[config.mk]
export PLATFORM = ihp-sg13g2
export DESIGN_NAME = mem_port_arbiter_flat
export DESIGN_NICKNAME = d
export VERILOG_FILES = /design/src/rtl/cpu_pkg.sv /design/src/rtl/mem_port_arbiter_if.sv /design/src/rtl/mem_port_arbiter_arb_rr2.sv /design/src/rtl/mem_port_arbiter.sv /design/src/flat_wrapper.sv
export SDC_FILE = /design/constraint.sdc
export NUM_CORES = 1
export LEC_CHECK = 0
export BUFFER_PORTS_ARGS = -buffer_cell sg13g2_buf_1
export CAP_MARGIN = 20
export CELL_PAD_IN_SITES_DETAIL_PLACEMENT = 1
export CELL_PAD_IN_SITES_GLOBAL_PLACEMENT = 1
export CORE_MARGIN = 18
export CORE_UTILIZATION = 41
export CTS_CLUSTER_SIZE = 4
export DETAILED_ROUTE_END_ITERATION = 10
export PLACE_DENSITY_LB_ADDON = 0.05
export SLEW_MARGIN = 20
export SYNTH_ARGS = -nofsm -noshare
export SYNTH_HDL_FRONTEND = slang
export SYNTH_SLANG_ARGS = --single-unit
[constraint.sdc]
create_clock -name clk -period 2 [get_ports clk]
set_clock_uncertainty 0.1 [all_clocks]
set_input_delay 0.3 -clock clk [delete_from_list [all_inputs] [get_ports clk]]
set_output_delay 0.3 -clock clk [all_outputs]
set_load 0.1 [all_outputs]
[src/rtl/cpu_pkg.sv]
// Shared definitions for the memory port arbiter: FSM state encoding,
// read-return owner tags and default bus widths.
package cpu_pkg;

  localparam int DEF_ADDR_W = 16;
  localparam int DEF_DATA_W = 16;

  // Access sequencing states; one RAM access is issued per ACC_* cycle.
  typedef enum logic [1:0] {
    IDLE    = 2'd0,
    ACC_CPU = 2'd1,
    ACC_VID = 2'd2
  } state_e;

  // Tag carried alongside an in-flight read so its data returns to the right port.
  typedef enum logic {
    OWN_CPU = 1'b0,
    OWN_VID = 1'b1
  } owner_e;

endpackage

[src/rtl/mem_port_arbiter_if.sv]
// Requester-side memory port: req/gnt handshake plus registered read return.
// The requester drives through the master modport; the arbiter takes slave.
interface mem_port_arbiter_if
  import cpu_pkg::*;
#(
  parameter int ADDR_W = DEF_ADDR_W,
  parameter int DATA_W = DEF_DATA_W
);

  logic              req;
  logic              we;
  logic [ADDR_W-1:0] addr;
  logic [DATA_W-1:0] wr_data;
  logic              gnt;
  logic              rd_valid;
  logic [DATA_W-1:0] rd_data;

  modport master (output req, we, addr, wr_data, input gnt, rd_valid, rd_data);
  modport slave  (input req, we, addr, wr_data, output gnt, rd_valid, rd_data);

endinterface

[src/rtl/mem_port_arbiter_arb_rr2.sv]
// Two-way winner select between the CPU and video requesters.
// Default build: round robin on ties, remembering the last winner.
// With ARB_CPU_PRIORITY_EN defined: CPU wins ties unless video has lost
// STARVE_LIMIT ties in a row, in which case video wins the next tie.
module arb_rr2
  import cpu_pkg::*;
#(
  parameter int STARVE_LIMIT = 4
) (
  input  logic   clk,
  input  logic   rst_n,
  input  logic   cpu_req,
  input  logic   vid_req,
  output logic   any_req,
  output owner_e winner
);

  if (STARVE_LIMIT < 1) begin : g_bad_limit
    $error("arb_rr2: STARVE_LIMIT must be at least 1");
  end

  logic tie;
  assign tie = cpu_req & vid_req;

`ifdef ARB_CPU_PRIORITY_EN
  localparam int CNT_W = $clog2(STARVE_LIMIT + 1);

  logic [CNT_W-1:0] starve_cnt;
  logic             vid_starved;
  assign vid_starved = (starve_cnt == CNT_W'(STARVE_LIMIT));

  // Count ties video has lost since its last grant.
  always_ff @(posedge clk or negedge rst_n) begin
    if (!rst_n) begin
      starve_cnt <= '0;
    end else if (any_req) begin
      if (winner == OWN_VID) starve_cnt <= '0;
      else if (tie)          starve_cnt <= starve_cnt + 1'b1;
    end
  end
`else
  owner_e last_winner;

  // Remember who won the most recent grant; video at reset so the CPU takes the first tie.
  always_ff @(posedge clk or negedge rst_n) begin
    if (!rst_n)       last_winner <= OWN_VID;
    // NOTE: state registers use non-blocking assignments so every flop samples pre-edge values.
    else if (any_req) last_winner <= winner;
  end
`endif

  // Pick this edge's winner from the pending requests.
  always_comb begin
    // NOTE: every output of a combinational block gets a default first so no latch is inferred.
    any_req = cpu_req | vid_req;
    winner  = OWN_CPU;
    if (tie) begin
`ifdef ARB_CPU_PRIORITY_EN
      winner = vid_starved ? OWN_VID : OWN_CPU;
`else
      winner = (last_winner == OWN_VID) ? OWN_CPU : OWN_VID;
`endif
    end else if (vid_req) begin
      winner = OWN_VID;
    end
  end

endmodule

[src/rtl/mem_port_arbiter.sv]
// Shares one single-port, 1-cycle-latency block RAM between the CPU port and
// the video scan-out reader. One access per cycle, back-to-back grants allowed.
// Optional macro ARB_CPU_PRIORITY_EN switches ties from round robin to
// CPU priority with a video starvation limit.
module mem_port_arbiter
  import cpu_pkg::*;
#(
  parameter int ADDR_W       = DEF_ADDR_W,
  parameter int DATA_W       = DEF_DATA_W,
  parameter int STARVE_LIMIT = 4
) (
  input  logic               clk,
  input  logic               rst_n,
  mem_port_arbiter_if.slave  cpu,
  mem_port_arbiter_if.slave  vid,
  output logic [ADDR_W-1:0]  mem_addr,
  output logic [DATA_W-1:0]  mem_wr_data,
  output logic               mem_we,
  input  logic [DATA_W-1:0]  mem_rd_data
);

  state_e            state, next_state;
  logic              any_req;
  owner_e            winner;
  logic              rd_pend;
  owner_e            rd_owner;
  logic              cpu_rd_valid, vid_rd_valid;
  logic [DATA_W-1:0] cpu_rd_hold, vid_rd_hold;

  arb_rr2 #(.STARVE_LIMIT(STARVE_LIMIT)) u_arb (
    .clk     (clk),
    .rst_n   (rst_n),
    .cpu_req (cpu.req),
    .vid_req (vid.req),
    .any_req (any_req),
    .winner  (winner)
  );

  // Next access: go straight to the winner's access state, else idle.
  always_comb begin
    next_state = IDLE;
    if (any_req) next_state = (winner == OWN_CPU) ? ACC_CPU : ACC_VID;
  end

  // FSM state register.
  always_ff @(posedge clk or negedge rst_n) begin
    if (!rst_n) state <= IDLE;
    else        state <= next_state;
  end

  // Launch the winner's access into the RAM address/data/write-enable registers.
  always_ff @(posedge clk or negedge rst_n) begin
    if (!rst_n) begin
      mem_addr    <= '0;
      mem_wr_data <= '0;
      mem_we      <= 1'b0;
    end else begin
      unique case (next_state)
        ACC_CPU: begin
          mem_addr    <= cpu.addr;
          mem_wr_data <= cpu.wr_data;
          mem_we      <= cpu.we;
        end
        ACC_VID: begin
          mem_addr <= vid.addr;
          mem_we   <= 1'b0;
        end
        default: mem_we <= 1'b0;
      endcase
    end
  end

  assign cpu.gnt = (state == ACC_CPU);
  assign vid.gnt = (state == ACC_VID);

  // Tag the read issued this cycle so its data returns to the right port next cycle.
  always_ff @(posedge clk or negedge rst_n) begin
    if (!rst_n) begin
      rd_pend  <= 1'b0;
      rd_owner <= OWN_CPU;
    end else begin
      rd_pend  <= ((state == ACC_CPU) && !mem_we) || (state == ACC_VID);
      rd_owner <= (state == ACC_VID) ? OWN_VID : OWN_CPU;
    end
  end

  assign cpu_rd_valid = rd_pend && (rd_owner == OWN_CPU);
  assign vid_rd_valid = rd_pend && (rd_owner == OWN_VID);

  // Keep each port's last read word so rd_data holds between valid pulses.
  always_ff @(posedge clk or negedge rst_n) begin
    if (!rst_n) begin
      cpu_rd_hold <= '0;
      vid_rd_hold <= '0;
    end else begin
      if (cpu_rd_valid) cpu_rd_hold <= mem_rd_data;
      if (vid_rd_valid) vid_rd_hold <= mem_rd_data;
    end
  end

  // The RAM output register already provides the valid-cycle data; the hold
  // registers take over afterwards, so no extra cycle of latency is added.
  assign cpu.rd_valid = cpu_rd_valid;
  assign vid.rd_valid = vid_rd_valid;
  assign cpu.rd_data  = cpu_rd_valid ? mem_rd_data : cpu_rd_hold;
  assign vid.rd_data  = vid_rd_valid ? mem_rd_data : vid_rd_hold;

endmodule

[src/flat_wrapper.sv]
// flat-port wrapper written by rule: the top's interface ports become plain ports
module mem_port_arbiter_flat import cpu_pkg::*;
#(
  parameter int ADDR_W       = DEF_ADDR_W,
  parameter int DATA_W       = DEF_DATA_W,
  parameter int STARVE_LIMIT = 4
)
  (clk, rst_n, mem_addr, mem_wr_data, mem_we, mem_rd_data, cpu_req, cpu_we, cpu_addr, cpu_wr_data, cpu_gnt, cpu_rd_valid, cpu_rd_data, vid_req, vid_we, vid_addr, vid_wr_data, vid_gnt, vid_rd_valid, vid_rd_data);
  mem_port_arbiter_if #(.ADDR_W(ADDR_W), .DATA_W(DATA_W)) cpu_i ();
  mem_port_arbiter_if #(.ADDR_W(ADDR_W), .DATA_W(DATA_W)) vid_i ();
  input  logic clk;
  input  logic rst_n;
  output logic [ADDR_W-1:0] mem_addr;
  output logic [DATA_W-1:0] mem_wr_data;
  output logic mem_we;
  input  logic [DATA_W-1:0] mem_rd_data;
  input wire logic [$bits(cpu_i.req)-1:0] cpu_req;
  input wire logic [$bits(cpu_i.we)-1:0] cpu_we;
  input wire logic [$bits(cpu_i.addr)-1:0] cpu_addr;
  input wire logic [$bits(cpu_i.wr_data)-1:0] cpu_wr_data;
  output wire logic [$bits(cpu_i.gnt)-1:0] cpu_gnt;
  output wire logic [$bits(cpu_i.rd_valid)-1:0] cpu_rd_valid;
  output wire logic [$bits(cpu_i.rd_data)-1:0] cpu_rd_data;
  input wire logic [$bits(vid_i.req)-1:0] vid_req;
  input wire logic [$bits(vid_i.we)-1:0] vid_we;
  input wire logic [$bits(vid_i.addr)-1:0] vid_addr;
  input wire logic [$bits(vid_i.wr_data)-1:0] vid_wr_data;
  output wire logic [$bits(vid_i.gnt)-1:0] vid_gnt;
  output wire logic [$bits(vid_i.rd_valid)-1:0] vid_rd_valid;
  output wire logic [$bits(vid_i.rd_data)-1:0] vid_rd_data;
  assign cpu_i.req = cpu_req;
  assign cpu_i.we = cpu_we;
  assign cpu_i.addr = cpu_addr;
  assign cpu_i.wr_data = cpu_wr_data;
  assign cpu_gnt = cpu_i.gnt;
  assign cpu_rd_valid = cpu_i.rd_valid;
  assign cpu_rd_data = cpu_i.rd_data;
  assign vid_i.req = vid_req;
  assign vid_i.we = vid_we;
  assign vid_i.addr = vid_addr;
  assign vid_i.wr_data = vid_wr_data;
  assign vid_gnt = vid_i.gnt;
  assign vid_rd_valid = vid_i.rd_valid;
  assign vid_rd_data = vid_i.rd_data;
  mem_port_arbiter #(.ADDR_W(ADDR_W), .DATA_W(DATA_W), .STARVE_LIMIT(STARVE_LIMIT)) u_core (.clk(clk), .rst_n(rst_n), .cpu(cpu_i), .vid(vid_i), .mem_addr(mem_addr), .mem_wr_data(mem_wr_data), .mem_we(mem_we), .mem_rd_data(mem_rd_data));
endmodule
==> metrics.md, run 1 <==
| Metric | Value |
|---|---|
| Row cnt | 30 |
| Initial Util | 42.01% |
| Mapped Area | 0.005489 mm² |
| Synth warn | 1 |
| CTS tree | built |
| Synth top area cells | dfrbpq_1 (62%), mux2_1 (21%), nand3b_1 (3.7%) |
| Number of levels in the clock H-tree | 4 |
| Worst-margin pin slew | 0.4541 ns |
| Area grow syn2layout | 28.53% |
| Largest buffer count on any clock path | 2 |
| Arrival time at the worst endpoint | 1.45 ns |
| Vias post-DR | 2,196 |
| Number of tapcells | 0 |
| CP Class | flip-flop to output pin |
| Design area | 0.007054 mm² |
| Dominant cell type by area after synthesis | dfrbpq_1 |
| Post-Route Utilization | 54.00% |
| Final slew viol count | 0 |
| Drc violations | 0 |
| Worst-Skew Late Latency | 0.32 ns |
| Post-DP HPWL | 9786 µm |
| Drt first-iter violations | 89 |
| Multi-input gate area | 0.001764 mm² |
| Proportion of layout cells with a drive suffix above 1 | 10.29% |
| CTS sink count | 70 |
| Routed wl Metal3 | 5027 µm |
| Register area | 0.003429 mm² |
| Mean Syn Cell Area | 24.18 µm² |
| Peak supply drop | 7.167 mV |
| Status | finished with violations |
| Crit-path max FO | 8 |
| Vias in the first global route | 2,462 |
| Yosys top cell area share | 62.48% |
| Crit share post-route | 92.34% |
| Max-cap viol count | 0 |
| Sequential fraction of the synthesis area | 62.48% |
| Violated checks | fanout limit |
| Die W | 151.7 µm |
| Worst hold-check path type | input port to flip-flop |
| Clk root buf | buf_4 |
| Setup TNS after final layout | 0 ns |
| Most common cell in the netlist | dfrbpq_1 |
| Initial antenna violation count | 0 |
| Cells after Synth | 227 |
| Period minus WS final | 1.847 ns |
| Max-fanout violation count | 1 |
| Die Y | 151.7 µm |
| P per Cell Area | 708.4 mW/mm² |
| Worst-path clk slew | 0.03 ns |
| Pwr Total | 4.998 mW |
| # hold bufs at CTS | 0 |
| Post-Route WL | 11,890 µm |
| Flops & latches, synth | 70 |
| DR pass1 iterations | 4 |
| WL Metal4 | 155 µm |
| First-pass GRT wire length | 18,400 µm |
| Remaining global-route overflow | 0 |
| Most common flop cell mapped by yosys | dfrbpq_1 |
| Setup crit start kind | flip-flop |
| I/O Buffers | 137 |
| # diodes | 0 |
| F_max | 0.5415 GHz |
| Synthesized net count | 313 |
| Drt wl/cell | 29.15 µm |
| Fill cells | 837 |
| Netlist cell types | 18 |
| DR vias/cell | 5.382 |
| Nets@finish | 486 |
| GR Util All Layers | 7.312% |
| DIE AREA | 0.02301 mm² |
| Final Hold Fails | 0 |
| Setup violators final | 0 |
| CTS Buf Count | 17 |
| Final GP Congestion | 0.5708 |
| Routed Antenna Nets | 0 |
| Max-slew headroom | 81.89% |
| RSZ-0062 raised after global routing | no |
| Setup crit end kind | output pin |
| Leakage power | 387.1 nW |
| Pin count of the biggest net entering global routing | 17 |
| CP required | 1.60 ns |
| I/O pin total | 155 |
| Core area | 0.01306 mm² |
| Metal2 Wirelength | 6711 µm |
| Synth cell count leaders | dfrbpq_1 (70), mux2_1 (64), inv_1 (18) |
| Area post-placement | 0.006601 mm² |
-- routing by layer --
| layer | GRT usage, % | vias to the layer above | share of wire [%] |
|---|---|---|---|
| Metal4 | 0 | 0 | 1.3 |
| Metal3 | 10.95 | 22 | 42 |
| Metal1 | - | 1198 | - |
| Metal5 | 0 | - | 0 |
| Metal2 | 19.34 | 976 | 56 |
-- cell families (layout without fill, tap and decap cells) --
| group | Yosys count | count (layout) | share of synthesized area [%] |
|---|---|---|---|
| compound gates | 35 | 35 | 5.950 |
| buf+inv | 34 | 215 | 5.455 |
| flops | 70 | 70 | 62.48 |
| mux | 64 | 64 | 21.16 |
| simple gates | 24 | 24 | 4.959 |
-- worst paths after layout --
kind	from	endpoint	slack [ns]	cells past startpoint
setup / recovery	u_core.rd_owner	vid_rd_data[3]	0.15	4
hold / removal	cpu_addr[1]	u_core.mem_addr[1]	0.03	3
setup reg to reg	u_core.rd_pend	u_core.cpu_rd_hold[13]	0.87	4
hold reg to reg	u_core.state[0]	u_core.rd_owner	0.17	1
max in group asynchronous	rst_n	u_core.mem_addr[9]	1.17	3
min in group asynchronous	rst_n	u_core.mem_wr_data[14]	0.15	1
-- critical path, cell delays in order, from the launching register on --
cell and delay, ns:
dfrbpq_1 0.19, nand2_1 0.19, buf_2 0.21, mux2_1 0.18, buf_1 0.35
-- state kept, by name (all words and copies together) (netlist names) --
signal                    cells
u_core.state                  2
u_core.vid_rd_hold           16
u_core.mem_addr              16
u_core.rd_owner               1
u_core.u_arb.last_winner      1
u_core.rd_pend                1
u_core.mem_we                 1
u_core.mem_wr_data           16
u_core.cpu_rd_hold           16
-- final cells by class --
cell class	instances	share of cell area [%]
inverters	19	1.492
repair buffers	169	18.57
clock buffers	17	5.556
multi-input cells	123	25.00
flip-flops and latches	70	48.61
clock inverters	10	0.7716
-- metrics by stage --
| step | worst slack [ns] | hold WS, ns | std cells |
|---|---|---|---|
| 2_1_floorplan | 0.5705 | 0.2865 | 227 |
| 3_3_place_gp | 0.4122 | 0.1537 | 381 |
| 3_5_place_dp | 0.4074 | 0.1584 | 381 |
| 4_1_cts | 0.04598 | 0.01211 | 408 |
| 5_1_grt | 0.004237 | 0.002893 | 408 |
| 6_report | 0.1532 | 0.02771 | 408 |
-- report_power, final --
part,switching [mW],internal (mW)
logic,1.32,0.358
clock network,0.378,0.616
registers,0.0656,2.26
-- what timing repair did --
| action | CTS | global route |
|---|---|---|
| setup buffers | 0 | 0 |
| setup endpoints to repair | 0 | 9 |
| resized for setup | 0 | 3 |
-- layout by cell type (no fill, tap or decap), types with 2 or more instances in the layout --
master | netlist | final
buf_1 | 3 | 147
dfrbpq_1 | 70 | 70
mux2_1 | 64 | 64
inv_1 | 18 | 28
a21oi_1 | 17 | 17
nand3b_1 | 16 | 16
o21ai_1 | 16 | 16
buf_8 | 4 | 16
buf_2 | 7 | 14
buf_4 | 1 | 9
nor2b_1 | 3 | 2
and2_1 | 2 | 2
No activity file was read; power rests on OpenSTA's default activity.
==> run 2, diff against run 1 <==
CORE_UTILIZATION = 35   (was 41)
==> run 2 against run 1 <==
Net effect: critical endpoint is now cpu_rd_data[6]; combinational power is essentially flat; clock-buffer cell count is the same; global-route usage shrank 0.68 points; register-to-register slack lost 0.06 ns; the run still ends with fanout limit unresolved; power shrank 0.14%; cell count grew 0.49%; sequential share of layout area is essentially flat.
==> metrics.md, run 2 (same netlist as run 1, synthesis figures left out) <==
| Metric | Value |
|---|---|
| Area post-placement | 0.006588 mm² (-0.19%) |
| Design internal power | 3.221 mW (-0.50%) |
| DIE AREA | 0.02599 mm² (+13%) |
| Remaining global-route overflow | 0 (unchanged) |
| Post-DP HPWL | 9920 µm (+1.4%) |
| Worst-margin pin slew | 0.4503 ns (-0.003794 ns) |
| Switching Fraction | 35.45% (+0.23 points) |
| Worst hold endpoint | u_core.mem_we |
| CTS Buf Count | 17 (unchanged) |
| I/O Buffers | 137 (unchanged) |
| Slack of the critical path | 0.1589 ns (+0.005707 ns) |
| Setup TNS after final layout | 0 ns (unchanged) |
| Row cnt | 32 (+6.7%) |
| Post-Route WL | 12,280 µm (+3.3%) |
| Design area | 0.007051 mm² (about the same) |
| CP required | 1.60 ns (about the same) |
| Max-fanout violation count | 1 (unchanged) |
| Max-slew headroom | 82.04% (+0.15 points) |
| Reg-to-reg slack, setup | 0.81 ns (-0.06 ns) |
| Worst Hold Path Cells | 2 (-1) |
| Initial Util | 36.36% (-5.7 points) |
| CTS sink count | 70 (unchanged) |
| Reg2Reg Depth | 4 (unchanged) |
| Worst-Skew Late Latency | 0.33 ns (about the same) |
| Clk pwr share | 20.2% (+0.3 points) |
| First-pass GRT wire length | 18,770 µm (+2.0%) |
| GR Util All Layers | 6.633% (-0.68 points) |
| Number of tapcells | 0 (unchanged) |
| Comb pwr share | 33.1% (-0.4 points) |
| Crit share post-route | 92.06% (-0.29 points) |
| Final GP Congestion | 0.5293 (-7.3%) |
| Pwr Total | 4.990 mW (-0.14%) |
| CP Class | flip-flop to output pin |
| Hold Startpoint | cpu_we |
| Peak supply drop | 7.639 mV (+6.6%) |
| Part of the power in registers | 46.7% (about the same) |
| Routed Antenna Nets | 0 (unchanged) |
| DR pass1 iterations | 4 (unchanged) |
| Setup crit start kind | flip-flop |
| Most frequent cells in the layout | buf_1 (158), dfrbpq_1 (70), mux2_1 (64) |
| Area grow syn2layout | 28.46% (about the same) |
| Drt wl/cell | 29.95 µm (+2.8%) |
| Violated checks | fanout limit |
| Leakage power | 513.7 nW (+33%) |
| Final Hold Fails | 0 (unchanged) |
| Die W | 161.2 µm (+6.3%) |
| Commonest non-fill, non-tap cell in the layout | buf_1 |
| Crit-path max FO | 6 (-2) |
| Core area | 0.01510 mm² (+16%) |
| Clk root buf | buf_4 |
| Setup violators final | 0 (unchanged) |
| Proportion of layout cells with a drive suffix above 1 | 7.561% (-2.7 points) |
| I/O pin total | 155 (unchanged) |
| Max-cap viol count | 0 (unchanged) |
| Drt first-iter violations | 75 (-16%) |
| Pin count of the biggest net entering global routing | 17 (unchanged) |
| Setup crit end kind | output pin |
| Vias post-DR | 2,247 (+2.3%) |
| CTS tree | built |
| Final slew viol count | 0 (unchanged) |
| # diodes | 0 (unchanged) |
| Worst-path clk slew | 0.03 ns (about the same) |
| Status | finished with violations |
| DR vias/cell | 5.480 (+1.8%) |
| Largest buffer count on any clock path | 2 (unchanged) |
| Worst hold-check path type | input port to flip-flop |
| Period minus WS final | 1.841 ns (-0.005707 ns) |
| Arrival time at the worst endpoint | 1.44 ns (about the same) |
| Die Y | 161.2 µm (+6.3%) |
| Initial antenna violation count | 0 (unchanged) |
| RSZ-0062 raised after global routing | no |
| Reg2Reg Capture Point | u_core.mem_wr_data[9] |
| Number of levels in the clock H-tree | 4 (unchanged) |
| Drc violations | 0 (unchanged) |
| Pre-CTS setup slack | 0.4790 ns (+0.07162 ns) |
| Nets@finish | 488 (+0.41%) |
| Vias in the first global route | 2,539 (+3.1%) |
| RR Startpoint | u_core.u_arb.last_winner |
| P per Cell Area | 707.8 mW/mm² (about the same) |
| F_max | 0.5432 GHz (+0.31%) |
| P_sw | 1.769 mW (+0.49%) |
-- run 2: final cells by class --
cell class / instances / area, µm²
clock buffers: 17 / 391.9
clock inverters: 10 / 54.43
fillers: 992 / 8045
inverters: 19 / 105.2
multi-input cells: 123 / 1760
flip-flops and latches: 70 / 3429
repair buffers: 171 / 1310
-- run 2: worst max-delay path, stage by stage (launching register included) --
cell	delay, ns
dfrbpq_1	0.18
nor2b_1	0.26
buf_2	0.19
buf_2	0.14
mux2_1	0.19
buf_4	0.15
-- run 2: through the flow --
stage / hold WS [ns] / util, % / instances
final: 0.02474 / 46.71 / 410
after CTS: 0.01706 / 46.60 / 409
after global routing: 0.004899 / 46.71 / 410
after global placement: 0.1566 / 43.64 / 382
after detailed placement: 0.1700 / 43.64 / 382
after floorplan: 0.2865 / - / 227
-- run 2: worst max path at each step --
stage | startpoint | end
floorplan | u_core.rd_pend | cpu_rd_data[0]
global placement | u_core.rd_pend | cpu_rd_data[6]
detailed placement | u_core.rd_pend | cpu_rd_data[6]
CTS | u_core.rd_pend | cpu_rd_data[6]
global route | u_core.rd_pend | cpu_rd_data[6]
finish | u_core.rd_pend | cpu_rd_data[6]
-- run 2: routing by layer --
layer	share of wire (%)	up-vias	global-route usage, %	routed length, µm
Metal1	-	1206	-	-
Metal4	0.36	0	0	44
Metal2	55	1031	16.80	6762
Metal3	45	10	10.47	5473
Metal5	0	-	0	0
-- run 2: repair_timing --
item,in CTS,in global routing
setup endpoints to repair,0,0
resized for setup,0,0
setup buffers,0,0
hold buffers,0,1
endpoints found under the hold margin,0,1
-- run 2: power by group through the flow --
stage          clock network [mW]  logic, mW  registers (mW)
3_5_place_dp                    0       1.67            2.35
4_1_cts                      1.04       1.67            2.33
3_3_place_gp                    0       1.66            2.35
6_report                     1.01       1.65            2.33
5_1_grt                      1.11       1.73            2.35
2_1_floorplan                   0       1.04            2.67
==> run 3, diff against run 2 <==
==> constraint.sdc (replaced) <==
create_clock -name clk -period 2 [get_ports clk]
set_clock_uncertainty 0.1 [all_clocks]
set_input_delay 0.1 -clock clk [delete_from_list [all_inputs] [get_ports clk]]
set_output_delay 0.1 -clock clk [all_outputs]
set_load 0.1 [all_outputs]
==> run 3 against run 2 <==
Net effect: the flow still finishes with violations (fanout limit); maximum frequency rose by 3.9%; flip-flop and latch count is the same; critical path depth down 1; die area is the same; clock power hardly changed; cell count increased by 15%; critical path type unchanged; largest power group unchanged.
==> metrics.md, run 3 (same netlist as run 1, synthesis figures left out) <==
| Metric | Value |
|---|---|
| Setup crit start kind | flip-flop |
| First-pass GRT wire length | 20,770 µm (+11%) |
| I/O Buffers | 137 (unchanged) |
| Peak supply drop | 7.719 mV (+1.0%) |
| Slowest stage cell, crit path | nor2b_1 |
| Nets@finish | 549 (+13%) |
| CP Class | flip-flop to output pin |
| F_max | 0.5645 GHz (+3.9%) |
| Post-cts sizing count | 0 (unchanged) |
| Dpl cells | 379 (-0.79%) |
| Vias post-DR | 2,521 (+12%) |
| Setup crit end kind | output pin |
| Final Hold Fails | 0 (unchanged) |
| Max-slew headroom | 81.66% (-0.38 points) |
| Initial antenna violation count | 0 (unchanged) |
| Area post-placement | 0.006512 mm² (-1.2%) |
| Post-Route WL | 13,530 µm (+10%) |
| Drt wl/cell | 28.72 µm (-4.1%) |
| CP peak stage delay | 0.32 ns (+0.06 ns) |
| Slack of the critical path | 0.2286 ns (+0.06973 ns) |
| Arrival time at the worst endpoint | 1.57 ns (+0.13 ns) |
| Status | finished with violations |
| Largest buffer count on any clock path | 2 (unchanged) |
| Number of levels in the clock H-tree | 4 (unchanged) |
| Row cnt | 32 (unchanged) |
| DR vias/cell | 5.352 (-2.3%) |
| Post-DP HPWL | 10,030 µm (+1.1%) |
| Max-cap viol count | 0 (unchanged) |
| Crit share post-route | 88.57% (-3.5 points) |
| Die W | 161.2 µm (unchanged) |
| GR Util All Layers | 7.274% (+0.64 points) |
| CP Buf/Inv Count | 2 (-1) |
| CTS sink count | 70 (unchanged) |
| Final GP Congestion | 0.5291 (about the same) |
| Drc violations | 0 (unchanged) |
| Worst-Skew Late Latency | 0.33 ns (about the same) |
| Drt first-iter violations | 94 (+25%) |
| Vias in the first global route | 2,793 (+10%) |
| Worst Hold Margin | 0.008234 ns (-0.01650 ns) |
| Leakage power | 464.0 nW (-9.7%) |
| Routed Antenna Nets | 0 (unchanged) |
| CP cell instances | nor2b_1 -> buf_2 -> mux2_1 -> buf_1 |
| Worst-margin pin slew | 0.4599 ns (+0.009581 ns) |
| Fill cells | 964 (-2.8%) |
| Proportion of layout cells with a drive suffix above 1 | 4.671% (-2.9 points) |
| Pre-CTS setup slack | 0.5483 ns (+0.06935 ns) |
| Die Y | 161.2 µm (unchanged) |
| CP required | 1.80 ns (+0.20 ns) |
| Postcts setup bufs | 0 (unchanged) |
| Pwr Total | 5.080 mW (+1.8%) |
| Setup TNS after final layout | 0 ns (unchanged) |
| Crit-path max FO | 6 (unchanged) |
| # hold bufs at CTS | 65 (+65) |
| Setup violators final | 0 (unchanged) |
| Period minus WS final | 1.771 ns (-0.06973 ns) |
| Worst-path clk slew | 0.03 ns (about the same) |
| DR pass1 iterations | 4 (unchanged) |
| RSZ-0062 raised after global routing | no |
| Worst hold-check path type | input port to async pin |
| Core area | 0.01510 mm² (unchanged) |
| DIE AREA | 0.02599 mm² (unchanged) |
| Violated checks | fanout limit |
| Design area | 0.008020 mm² (+14%) |
| Clk root buf | buf_4 |
| Post-Route Utilization | 53.13% (+6.4 points) |
| Number of tapcells | 0 (unchanged) |
| Top delay family on crit path | buffers and inverters |
| CTS tree | built |
| Pin count of the biggest net entering global routing | 17 (unchanged) |
| # diodes | 0 (unchanged) |
| Remaining global-route overflow | 0 (unchanged) |
| CTS Buf Count | 17 (unchanged) |
| Finished Layout Cells | 471 (+15%) |
| Commonest non-fill, non-tap cell in the layout | buf_1 |
| Max-fanout violation count | 1 (unchanged) |
| Initial Util | 36.36% (unchanged) |
| Final slew viol count | 0 (unchanged) |
| Area grow syn2layout | 46.12% |
| I/O pin total | 155 (unchanged) |
| P per Cell Area | 633.4 mW/mm² (-11%) |
| Most frequent cells in the layout | buf_1 (164), dfrbpq_1 (70), dlygate4sd3_1 (65) |
[run 3: cell types whose count changed in the layout (fill, tap and decap cells not counted)]
| cell | previous run | this run |
|---|---|---|
| buf_1 | 158 | 164 |
| buf_4 | 8 | 1 |
| dlygate4sd3_1 | 1 | 65 |
| buf_2 | 5 | 3 |
[run 3: path summary, 6_finish.rpt]
path / from / end / slack [ns] / cells after the start
setup / recovery: u_core.rd_pend / cpu_rd_data[2] / 0.23 / 4
hold / removal: rst_n / u_core.mem_wr_data[12] / 0.008 / 1
setup reg to reg: u_core.u_arb.last_winner / u_core.mem_addr[2] / 0.48 / 5
hold reg to reg: u_core.state[0] / u_core.rd_owner / 0.17 / 1
max in group asynchronous: rst_n / u_core.rd_owner / 1.28 / 3
min in group clk: vid_req / u_core.u_arb.last_winner / 0.05 / 3
[run 3: where the power goes]
part	internal (mW)	switching, mW	total, mW
Combinational	0.408	1.34	1.74
Clock	0.617	0.389	1.01
Sequential	2.26	0.0674	2.33
Total	3.29	1.79	5.08
[run 3: layout make-up]
cell class                 count  area, µm²  area share (%)
clock buffer                  17      391.9           4.887
clock inverter                10      54.43          0.6787
inverter                      19      105.2           1.312
multi-input combinational    123       1760           21.95
sequential                    70       3429           42.76
timing repair buffer         232       2279           28.42
[run 3: per-layer routing]
layer   vias to the layer above  part of all wire (%)  wire length [µm]  track usage [%]
Metal2                     1167                    57              7649            19.46
Metal4                        0                   1.4               186           0.1752
Metal3                       32                    42              5692            10.55
Metal1                     1322                     -                 -                -
Metal5                        -                     0                 0                0
